### src/rtl/mem_port_arbiter.sv
// Shares one single-port memory between instruction fetch and data access.
// Ports: i_if_* fetch, i_d_* data, o_m_*/i_m_* backing memory; one outstanding access.
module mem_port_arbiter #(
    parameter int ADDR_W       = 32,
    parameter int DATA_W       = 32,
    parameter int MAX_D_STREAK = 4
) (
    input  logic                i_clk,
    input  logic                i_rst_n,
    input  logic                i_if_req,
    input  logic [ADDR_W-1:0]   i_if_addr,
    input  logic                i_if_flush,
    output logic                o_if_gnt,
    output logic                o_if_rvalid,
    output logic [DATA_W-1:0]   o_if_rdata,
    input  logic                i_d_req,
    input  logic                i_d_we,
    input  logic [DATA_W/8-1:0] i_d_be,
    input  logic [ADDR_W-1:0]   i_d_addr,
    input  logic [DATA_W-1:0]   i_d_wdata,
    output logic                o_d_gnt,
    output logic                o_d_rvalid,
    output logic [DATA_W-1:0]   o_d_rdata,
    output logic                o_m_req,
    output logic                o_m_we,
    output logic [DATA_W/8-1:0] o_m_be,
    output logic [ADDR_W-1:0]   o_m_addr,
    output logic [DATA_W-1:0]   o_m_wdata,
    input  logic                i_m_gnt,
    input  logic                i_m_rvalid,
    input  logic [DATA_W-1:0]   i_m_rdata
);

    localparam logic [3:0] STREAK_MAX = 4'(MAX_D_STREAK);

    typedef enum logic [1:0] {
        IDLE,
        WAIT_IF,
        WAIT_D
    } state_e;

    state_e     state_q, state_d;
    logic [3:0] streak_q, streak_d;
    logic       flush_q, flush_d;
    logic       sel_if, sel_d;

    always_ff @(posedge i_clk or negedge i_rst_n) begin
        if (!i_rst_n) begin
            state_q  <= IDLE;
            streak_q <= 4'd0;
            flush_q  <= 1'b0;
        end else begin
            state_q  <= state_d;
            streak_q <= streak_d;
            flush_q  <= flush_d;
        end
    end

    always_comb begin
        state_d     = state_q;
        streak_d    = streak_q;
        flush_d     = flush_q;
        sel_if      = 1'b0;
        sel_d       = 1'b0;
        o_m_req     = 1'b0;
        o_m_we      = 1'b0;
        o_m_be      = '0;
        o_m_addr    = '0;
        o_m_wdata   = '0;
        o_if_gnt    = 1'b0;
        o_d_gnt     = 1'b0;
        o_if_rvalid = 1'b0;
        o_if_rdata  = '0;
        o_d_rvalid  = 1'b0;
        o_d_rdata   = '0;

        // Data wins unless fetch has waited through a full streak.
        if (state_q == IDLE) begin
            if (i_d_req && !(i_if_req && streak_q == STREAK_MAX)) begin
                sel_d = 1'b1;
            end else if (i_if_req) begin
                sel_if = 1'b1;
            end
        end

        if (sel_d) begin
            o_m_req   = 1'b1;
            o_m_we    = i_d_we;
            o_m_be    = i_d_be;
            o_m_addr  = i_d_addr;
            o_m_wdata = i_d_wdata;
        end else if (sel_if) begin
            o_m_req  = 1'b1;
            o_m_addr = i_if_addr;
        end

        o_if_gnt = sel_if & i_m_gnt;
        o_d_gnt  = sel_d & i_m_gnt;

        unique case (state_q)
            IDLE: begin
                if (o_if_gnt) begin
                    state_d  = WAIT_IF;
                    streak_d = 4'd0;
                    flush_d  = i_if_flush;
                end else if (o_d_gnt) begin
                    state_d = WAIT_D;
                    if (!i_if_req) begin
                        streak_d = 4'd0;
                    end else if (streak_q != STREAK_MAX) begin
                        streak_d = streak_q + 4'd1;
                    end
                end
            end
            WAIT_IF: begin
                if (i_m_rvalid) begin
                    // A flush, earlier or in this very cycle, drops the data.
                    o_if_rvalid = !(flush_q || i_if_flush);
                    o_if_rdata  = o_if_rvalid ? i_m_rdata : '0;
                    state_d     = IDLE;
                    flush_d     = 1'b0;
                end else if (i_if_flush) begin
                    flush_d = 1'b1;
                end
            end
            WAIT_D: begin
                if (i_m_rvalid) begin
                    o_d_rvalid = 1'b1;
                    o_d_rdata  = i_m_rdata;
                    state_d    = IDLE;
                end
            end
            default: begin
                state_d = IDLE;
            end
        endcase
    end

endmodule

### config.mk
export PLATFORM = ihp-sg13g2
export DESIGN_NAME = mem_port_arbiter
export DESIGN_NICKNAME = d
export VERILOG_FILES = /design/src/rtl/mem_port_arbiter.sv
export SDC_FILE = /design/constraint.sdc
export NUM_CORES = 1
export LEC_CHECK = 0
export ABC_AREA = 1
export ABC_CLOCK_PERIOD_IN_PS = 1900
export BUFFER_PORTS_ARGS = -buffer_cell sg13g2_buf_4
export CORE_MARGIN = 18
export CORE_UTILIZATION = 35
export CTS_CLUSTER_DIAMETER = 100
export DETAILED_ROUTE_END_ITERATION = 8
export MAX_ROUTING_LAYER = Metal4
export PLACE_DENSITY = 0.95
export SLEW_MARGIN = 30
export SYNTH_ARGS = -nofsm -noshare
export SYNTH_HDL_FRONTEND = slang
export SYNTH_SLANG_ARGS = --single-unit
### constraint.sdc
create_clock -name i_clk -period 1.9 [get_ports i_clk]
set_input_delay 0.095 -clock i_clk [delete_from_list [all_inputs] [get_ports i_clk]]
set_output_delay 0.095 -clock i_clk [all_outputs]
set_load 0.02 [all_outputs]
==> results of run 1 <==
[registers in the layout, summed over array words and instances (netlist names)]
signal,count
streak_q,4
state_q,2
flush_q,1
[power groups by stage]
stage	logic, mW	clock network [mW]	registers (mW)
CTS	1.01	0.0974	0.301
detailed placement	1.00	0	0.304
finish	1.01	0.0956	0.302
global route	1.08	0.104	0.304
global placement	0.977	0	0.297
floorplan	0.484	0	0.296
[routing by layer]
metal,share of wire,up-vias,track usage
Metal1,-,1455,-
Metal2,0.58,1353,0.3886
Metal3,0.39,99,0.1889
Metal4,0.037,0,0
Metal5,0,-,-
[cell families (layout without fill, tap and decap cells)]
group,count (synthesis),count (layout),share of synthesized area
flops,7,7,0.1239
buf+inv,91,378,0.2446
compound gates,36,36,0.1200
simple gates,169,169,0.5062
xor+xnor,1,1,0.005246
[layout by cell type (no fill, tap or decap)]
| master | n |
|---|---|
| a21oi_1 | 1 |
| a21oi_2 | 1 |
| and2_1 | 1 |
| and2_2 | 1 |
| buf_1 | 23 |
| buf_4 | 280 |
| dfrbpq_1 | 7 |
| inv_1 | 70 |
| inv_2 | 3 |
| inv_4 | 2 |
| nand2_1 | 40 |
| nand2_2 | 3 |
| nand3_1 | 4 |
| nor2_1 | 70 |
| nor2_2 | 5 |
| nor2b_1 | 29 |
| nor2b_2 | 10 |
| nor3_1 | 4 |
| nor3_2 | 2 |
| o21ai_1 | 34 |
| xnor2_1 | 1 |
[layout make-up]
type                    count  area, µm²  area share
repair buffers            300       4188      0.6208
multi-input cells         206       1747      0.2590
inverters                  74      419.1     0.06213
flip-flops and latches      7      342.9     0.05083
clock buffers               3      43.55    0.006455
clock inverters             1      5.443   0.0008069
[critical path, cell delays in order, from the launching register on]
cell,delay [ps]
dfrbpq_1,220
nor2_2,50
nand3_1,60
nand2_2,80
nor2b_2,150
buf_1,180
buf_1,190
nand2_1,80
o21ai_1,70
buf_4,140
[metrics by stage]
stage	total power, mW	setup slack [ps]	util	cell area (µm²)
floorplan	0.7802	861.8	-	2767
detailed placement	1.306	611.0	0.8722	6697
global placement	1.274	674.1	0.8722	6697
CTS	1.412	412.8	0.8785	6746
finish	1.410	409.4	0.8785	6746
global route	1.487	308.8	0.8785	6746
[worst min-delay path by stage]
stage	from	end	slack [ps]
2_1_floorplan	i_rst_n	flush_q	190
6_report	i_rst_n	streak_q[0]	140
3_5_place_dp	flush_q	flush_q	300
3_3_place_gp	flush_q	flush_q	290
5_1_grt	i_rst_n	streak_q[0]	140
4_1_cts	i_rst_n	streak_q[0]	140
==> results.sh, run 1 <==
export IMPL_seqPwrFrac=0.214
export IMPL_drtIter0Drc=215
export IMPL_synth_top_cell_area_share=0.1836
export IMPL_switchingPower_uw=578.3
export IMPL_arrival_ps=1400
export IMPL_p_int_uw=831.7
export IMPL_syn_area_um2=2767
export IMPL_cts_clk_slew_worst_paths_ps=40
export IMPL_rsz0062_at_grt="no"
export IMPL_start_util=0.3603
export IMPL_die_area_um2=15600
export IMPL_totalWireLength_mm=16.34
export IMPL_drv_slew=0
export IMPL_fp_dieH_um=124.9
export IMPL_core_um2=7679
export IMPL_h_tree_depth=1
export IMPL_cts_hold_fix_buffers=0
export IMPL_drtPass1Iterations=6
export IMPL_ys_warn_count=1
export IMPL_vias_per_cell=4.919
export IMPL_r2r_start="streak_q[2]"
export IMPL_hold_violations=0
export IMPL_syn_inst=304
export IMPL_syn_to_final_growth_pct=143.8
export IMPL_period_share=0.7845
export IMPL_cts_buffers=3
export IMPL_synth_nets=444
export IMPL_rows=23
export IMPL_cts_sinks=7
export IMPL_power_density_nw_per_um2=209.0
export IMPL_nWellTaps=0
export IMPL_fin_tns_setup_ps=0
export IMPL_drt_metal2_wl_mm=9.430
export IMPL_ant_nets=0
export IMPL_dp_cells=587
export IMPL_finClkSkew_ps=4.586
export IMPL_crit_type="reg2out"
export IMPL_ctsResizeCount=0
export IMPL_ios=278
export IMPL_yosys_area_top_type="nor2_1"
export IMPL_cts_setup_buffers=0
export IMPL_p_comb_frac=0.718
export IMPL_ir_drop_v=0.002422
export IMPL_wl_metal3_mm=6.317
export IMPL_synthMostInstantiatedCell="nor2_1"
export IMPL_ys_ff_latch=7
export IMPL_setup_viol=0
export IMPL_rr_worst_depth=8
export IMPL_period_needed_ps=1491
export IMPL_drv_fanout=0
export IMPL_r2r_end="streak_q[1]"
export IMPL_synthTopCellsByCount="70 x nor2_1, 69 x inv_1, 40 x nand2_1, 34 x o21ai_1, 29 x nor2b_1"
export IMPL_seq_area_frac_synth=0.1239
export IMPL_r2r_slack_ps=820
export IMPL_grt_overflow_total=0
export IMPL_max_cap_violations=0
export IMPL_clockBufferDepth=2
export IMPL_synth_ff_type="dfrbpq_1"
export IMPL_grt_max_degree=9
export IMPL_synth_cell_type_count=22
export IMPL_holdWs_ps=141.4
export IMPL_fin_cells=591
export IMPL_max_freq_ghz=0.6709
export IMPL_worstPathRequired_ps=1800
export IMPL_grt_pass1_vias=2807
export IMPL_drc_errors=0
export IMPL_clock_latency_ps=160
export IMPL_final_nets=732
export IMPL_hpwl_mm=15.33
export IMPL_cts_root_buf="buf_4"
export IMPL_path_max_fanout=8
export IMPL_min_path_type="in2async"
export IMPL_wl_per_cell_um=27.65
export IMPL_nFillCells=265
export IMPL_antenna_cells=0
export IMPL_cp_startpoint="streak_q[0]"
export IMPL_swShare=0.4101
export IMPL_synth_area_top_cells="nor2_1 18%, inv_1 14%, dfrbpq_1 12%, o21ai_1 11%, nand2_1 10%"
export IMPL_drive_above_1_share=0.5195
export IMPL_crit_path_end="o_m_addr[24]"
export IMPL_critPathLaunchType="flop"
export IMPL_grtUsageTotal=0.1922
export IMPL_avgSynthCellArea_um2=9.102
export IMPL_metal4_length_um=597
export IMPL_status="complete, no violations"
export IMPL_port_buffers=277
export IMPL_p_leak_nw=154.6
export IMPL_cp_end_kind="output port"
export IMPL_tightestPinTransition_ps=244.5
export IMPL_gp_congestion=0.8260
export IMPL_antenna_found_initial=0
export IMPL_fp_dieW_um=124.9
export IMPL_grt_pass1_wl_mm=22.90
export IMPL_cts_tree="built"
export IMPL_p_clk_frac=0.068
export IMPL_vias=2907
export IMPL_slew_limit_headroom=0.9025
Note: power is estimated with default switching activity, not from simulation.
==> inputs of run 2 (changes only) <==
--- a/config.mk
+++ b/config.mk
@@ -6,14 +6,14 @@
 export NUM_CORES = 1
 export LEC_CHECK = 0
 export ABC_AREA = 1
-export ABC_CLOCK_PERIOD_IN_PS = 1900
+export ABC_CLOCK_PERIOD_IN_PS = 1200
 export BUFFER_PORTS_ARGS = -buffer_cell sg13g2_buf_4
 export CORE_MARGIN = 18
-export CORE_UTILIZATION = 35
+export CORE_UTILIZATION = 29
 export CTS_CLUSTER_DIAMETER = 100
 export DETAILED_ROUTE_END_ITERATION = 8
 export MAX_ROUTING_LAYER = Metal4
-export PLACE_DENSITY = 0.95
+export PLACE_DENSITY = 0.85
 export SLEW_MARGIN = 30
 export SYNTH_ARGS = -nofsm -noshare
 export SYNTH_HDL_FRONTEND = slang
==> constraint.sdc (replaced) <==
create_clock -name i_clk -period 1.2 [get_ports i_clk]
set_input_delay 0.06 -clock i_clk [delete_from_list [all_inputs] [get_ports i_clk]]
set_output_delay 0.06 -clock i_clk [all_outputs]
set_load 0.02 [all_outputs]
==> run 2 against run 1 <==
  * The run now ends with negative setup slack unresolved
  * Clock skew fell by 2.3 ps
  * Flip-flop and latch count did not move
  * Worst hold slack got worse by 34 ps
  * Die area rose by 15%
  * Critical path depth rose by 2
  * Power rose by 71%
  * Count of clock-buffer cells in the layout did not move
  * Critical endpoint is now o_m_addr[3]
==> results.sh, run 2 (synthesis results as in run 1) <==
export IMPL_cts_buffers=3
export IMPL_hold_violations=0
export IMPL_wl_per_cell_um=26.16
export IMPL_syn_to_final_growth_pct=158.2
export IMPL_grt_max_degree=9
export IMPL_core_um2=9208
export IMPL_seqPwrFrac=0.203
export IMPL_final_nets=748
export IMPL_placed_cell_area_um2=6731
export IMPL_cp_end_kind="output port"
export IMPL_grtUsageTotal=0.1561
export IMPL_rows=25
export IMPL_cts_root_buf="buf_4"
export IMPL_drtIter0Drc=169
export IMPL_period_needed_ps=1219
export IMPL_gp_congestion=0.8029
export IMPL_final_util=0.7758
export IMPL_fp_dieH_um=133.7
export IMPL_layout_common_cells="284 x buf_4, 70 x inv_1, 64 x nor2_1"
export IMPL_clock_latency_ps=170
export IMPL_drv_fanout=0
export IMPL_critPathLaunchType="flop"
export IMPL_p_comb_frac=0.732
export IMPL_port_buffers=277
export IMPL_fin_ws_ps=-18.81
export IMPL_ir_drop_v=0.005379
export IMPL_max_freq_ghz=0.8205
export IMPL_fp_dieW_um=133.7
export IMPL_largest_register="streak_q"
export IMPL_rr_worst_depth=8
export IMPL_min_path_type="in2async"
export IMPL_cts_sinks=7
export IMPL_die_area_um2=17870
export IMPL_drtPass1Iterations=6
export IMPL_hpwl_mm=14.24
export IMPL_fin_total_pwr_mw=2.416
export IMPL_p_leak_nw=220.9
export IMPL_grt_pass1_wl_mm=21.64
export IMPL_setup_viol=4
export IMPL_power_density_nw_per_um2=338.2
export IMPL_start_util=0.3005
export IMPL_drc_errors=0
export IMPL_place_ws_ps=-13.33
export IMPL_fin_tns_setup_ps=-48.90
export IMPL_h_tree_depth=1
export IMPL_antenna_cells=0
export IMPL_ios=278
export IMPL_vias_per_cell=4.646
export IMPL_clockBufferDepth=2
export IMPL_largest_reg_flops=4
export IMPL_drv_slew=0
export IMPL_holdWs_ps=107.7
export IMPL_swShare=0.3960
export IMPL_slew_limit_headroom=0.9360
export IMPL_vias=2820
export IMPL_p_clk_frac=0.065
export IMPL_arrival_ps=1160
export IMPL_grt_pass1_vias=2705
export IMPL_path_max_fanout=8
export IMPL_finClkSkew_ps=2.330
export IMPL_drive_above_1_share=0.5815
export IMPL_p_int_mw=1.459
export IMPL_fin_area_um2=7143
export IMPL_largestRegisters="streak_q x4, state_q x2, flush_q x1"
export IMPL_worstPathRequired_ps=1140
export IMPL_dp_cells=591
export IMPL_status="finished with violations"
export IMPL_switchingPower_uw=956.8
export IMPL_fin_cells=607
export IMPL_ant_nets=0
export IMPL_cts_tree="built"
export IMPL_nWellTaps=0
export IMPL_final_common_cell="buf_4"
export IMPL_violations="negative setup slack"
export IMPL_nFillCells=429
export IMPL_cts_clk_slew_worst_paths_ps=40
export IMPL_totalWireLength_mm=15.88
export IMPL_tightestPinTransition_ps=160.4
export IMPL_rsz0062_at_grt="yes"
export IMPL_period_share=1.016
export IMPL_crit_type="reg2out"
export IMPL_antenna_found_initial=0
export IMPL_max_cap_violations=0
export IMPL_grt_overflow_total=0
[run 2: worst paths after layout]
check                             from     endpoint  slack [ps]
setup / recovery           streak_q[2]  o_m_addr[3]         -20
hold / removal                 i_rst_n  streak_q[0]         110
setup reg to reg           streak_q[2]  streak_q[2]         160
hold reg to reg            streak_q[0]  streak_q[0]         320
max in group asynchronous      i_rst_n  streak_q[2]        1070
min in group i_clk             i_m_gnt  streak_q[0]         110
[run 2: area by class of cell]
type / count / area, µm² / share of cell area
Timing Repair Buffer: 316 / 4491 / 0.6287
Clock inverter: 1 / 5.443 / 0.0007620
Inverter: 74 / 422.8 / 0.05918
Multi-Input combinational cell: 206 / 1827 / 0.2558
Sequential cell: 7 / 353.8 / 0.04953
Clock buffer: 3 / 43.55 / 0.006096
[run 2: power by group through the flow]
| stage | Clock (mW) | Sequential [mW] | Combinational [mW] |
|---|---|---|---|
| after global placement | 0 | 0.472 | 1.56 |
| after detailed placement | 0 | 0.479 | 1.59 |
| after CTS | 0.159 | 0.484 | 1.70 |
| final | 0.157 | 0.491 | 1.77 |
| after floorplan | 0 | 0.468 | 0.767 |
| after global routing | 0.173 | 0.495 | 1.88 |
[run 2: critical path: stages (launching register included)]
cell and delay, ps:
dfrbpq_2 200, inv_4 30, nor2_2 30, nand3_1 50, nand2_2 80, nor2b_2 120
buf_8 120, buf_16 70, buf_16 70, nand2_2 40, o21ai_1 60, buf_4 140
[run 2: metal layers]
| metal | GRT usage | vias to the layer above | share of wire | routed length, µm |
|---|---|---|---|---|
| Metal1 | - | 1482 | - | - |
| Metal2 | 0.3132 | 1284 | 0.61 | 9621 |
| Metal3 | 0.1554 | 54 | 0.38 | 6038 |
| Metal4 | 0 | 0 | 0.014 | 219 |
| Metal5 | - | - | 0 | 0 |
[run 2: repair_timing]
action,in CTS,in global routing
hold buffers,0,0
setup endpoints to repair,45,113
setup buffers,4,8
pin swaps,1,4
gates resized for setup,27,32
==> inputs of run 3 (changes only) <==
--- a/config.mk
+++ b/config.mk
@@ -6,14 +6,14 @@
 export NUM_CORES = 1
 export LEC_CHECK = 0
 export ABC_AREA = 1
-export ABC_CLOCK_PERIOD_IN_PS = 1200
+export ABC_CLOCK_PERIOD_IN_PS = 1340
 export BUFFER_PORTS_ARGS = -buffer_cell sg13g2_buf_4
 export CORE_MARGIN = 18
-export CORE_UTILIZATION = 29
+export CORE_UTILIZATION = 32
 export CTS_CLUSTER_DIAMETER = 100
 export DETAILED_ROUTE_END_ITERATION = 8
 export MAX_ROUTING_LAYER = Metal4
-export PLACE_DENSITY = 0.85
+export PLACE_DENSITY = 0.89
 export SLEW_MARGIN = 30
 export SYNTH_ARGS = -nofsm -noshare
 export SYNTH_HDL_FRONTEND = slang
==> constraint.sdc (replaced) <==
create_clock -name i_clk -period 1.34 [get_ports i_clk]
set_input_delay 0.067 -clock i_clk [delete_from_list [all_inputs] [get_ports i_clk]]
set_output_delay 0.067 -clock i_clk [all_outputs]
set_load 0.02 [all_outputs]
==> run 3 against run 2 <==
  * The flow now finishes without violations
  * Clock power is 13% lower
  * Global-route usage up 2.0 points
  * Via count grew 0.14%
  * Final cell count decreased by 2.3%
  * Wire length rose by 2.6%
  * Sequential power fell by 13%
  * Power is 16% lower
  * Critical endpoint is now o_m_addr[28]
==> results.sh, run 3 (synthesis results as in run 1) <==
export IMPL_worstPathRequired_ps=1270
export IMPL_nFillCells=374
export IMPL_largest_register="streak_q"
export IMPL_tightestPinTransition_ps=187.3
export IMPL_fp_dieH_um=129.0
export IMPL_slew_limit_headroom=0.9253
export IMPL_holdWs_ps=121.2
export IMPL_ir_drop_v=0.003028
export IMPL_ant_nets=0
export IMPL_slowest_stage="dfrbpq_2"
export IMPL_critPathLaunchType="flop"
export IMPL_syn_to_final_growth_pct=146.6
export IMPL_nWellTaps=0
export IMPL_cts_buffers=3
export IMPL_path_max_fanout=7
export IMPL_drive_above_1_share=0.5447
export IMPL_drc_errors=0
export IMPL_hold_violations=0
export IMPL_ios=278
export IMPL_rsz0062_at_grt="no"
export IMPL_gp_congestion=0.8232
export IMPL_crit_type="reg2out"
export IMPL_start_util=0.3292
export IMPL_layout_common_cells="283 x buf_4, 70 x inv_1, 69 x nor2_1"
export IMPL_multi_input_area_um2=1755
export IMPL_max_cap_violations=0
export IMPL_clock_latency_ps=160
export IMPL_wl_per_cell_um=27.46
export IMPL_dp_cells=587
export IMPL_cts_root_buf="buf_4"
export IMPL_fin_cells=593
export IMPL_period_share=0.9224
export IMPL_cp_end_kind="output port"
export IMPL_period_needed_ps=1236
export IMPL_min_path_type="in2async"
export IMPL_grt_pass1_wl_mm=22.24
export IMPL_fin_tns_setup_ps=0
export IMPL_cts_tree="built"
export IMPL_arrival_ps=1170
export IMPL_grt_overflow_total=0
export IMPL_vias=2824
export IMPL_grtUsageTotal=0.1761
export IMPL_rows=24
export IMPL_drtPass1Iterations=4
export IMPL_antenna_cells=0
export IMPL_drv_slew=0
export IMPL_die_area_um2=16640
export IMPL_place_ws_ps=167.2
export IMPL_p_leak_nw=184.6
export IMPL_cts_hold_fix_buffers=0
export IMPL_setup_viol=0
export IMPL_cts_clk_slew_worst_paths_ps=40
export IMPL_core_um2=8404
export IMPL_hpwl_mm=15.07
export IMPL_final_nets=734
export IMPL_fin_ws_ps=104.0
export IMPL_clockBufferDepth=2
export IMPL_antenna_found_initial=0
export IMPL_grt_pass1_vias=2708
export IMPL_port_buffers=277
export IMPL_critical_path_max_stage_delay_ps=210
export IMPL_drv_fanout=0
export IMPL_fp_dieW_um=129.0
export IMPL_path_cells="nor2_2, and2_2, nand2_2, buf_1, o21ai_1, buf_4"
export IMPL_finClkSkew_ps=4.119
export IMPL_max_freq_ghz=0.8090
export IMPL_largest_reg_flops=4
export IMPL_drtIter0Drc=209
export IMPL_h_tree_depth=1
export IMPL_power_density_nw_per_um2=296.7
export IMPL_status="complete, no violations"
export IMPL_register_area_um2=344.7
export IMPL_cts_sinks=7
export IMPL_totalWireLength_mm=16.29
export IMPL_vias_per_cell=4.762
export IMPL_largestRegisters="streak_q x4, state_q x2, flush_q x1"
export IMPL_grt_max_degree=9
export IMPL_final_common_cell="buf_4"
==> run 3: changes by cell type in the layout (fill, tap and decap cells not counted), sizes merged <==
cell and delta:
buf -14
==> run 3: layout make-up <==
type / count / share of cell area
Inverter: 74 / 0.06142
Multi-Input combinational cell: 206 / 0.2571
Clock buffer: 3 / 0.006381
Clock inverter: 1 / 0.0007977
Timing Repair Buffer: 302 / 0.6238
Sequential cell: 7 / 0.05052
==> run 3: worst paths after layout <==
path,cells after the start,to,startpoint,slack [ps]
setup / recovery,6,o_m_addr[28],state_q[1],100
hold / removal,1,state_q[1],i_rst_n,120
setup reg to reg,6,streak_q[1],state_q[1],350
hold reg to reg,2,flush_q,flush_q,320
max in group asynchronous,1,streak_q[2],i_rst_n,1190
min in group i_clk,3,state_q[1],i_m_gnt,130
==> run 3: power by group <==
| part | internal (mW) | total, mW | switching (mW) |
|---|---|---|---|
| registers | 0.384 | 0.426 | 0.0418 |
| logic | 0.744 | 1.46 | 0.718 |
| clock network | 0.0840 | 0.136 | 0.0523 |
| total | 1.21 | 2.02 | 0.812 |
==> run 3: layer usage <==
metal   GRT usage  vias to the layer above  wire, µm
Metal2     0.3509                     1295      9471
Metal5          -                        -         0
Metal1          -                     1461         -
Metal3     0.1771                       68      6382
Metal4          0                        0       431
==> run 3: through the flow <==
| stage | utilization | area [µm²] | power (mW) |
|---|---|---|---|
| finish | 0.8120 | 6824 | 2.025 |
| global route | 0.8120 | 6824 | 2.138 |
| CTS | 0.8055 | 6770 | 2.001 |
| detailed placement | 0.7988 | 6713 | 1.858 |
| global placement | 0.7988 | 6713 | 1.821 |
| floorplan | - | 2767 | 1.106 |
==> run 3: worst max-delay path: cells and delay by family, from the launching register on <==
kind / cells / cell delay (ps)
buffers and inverters: 2 / 300
AND/OR/NAND/NOR: 3 / 350
AO/OA/AOI/OAI: 1 / 130
flip-flops: 1 / 210
==> run 3: timing repair <==
item / in CTS / in global routing
gates cloned: 0 / 0
setup buffers: 1 / 1
setup endpoints to repair: 11 / 51
gates resized for setup: 0 / 14
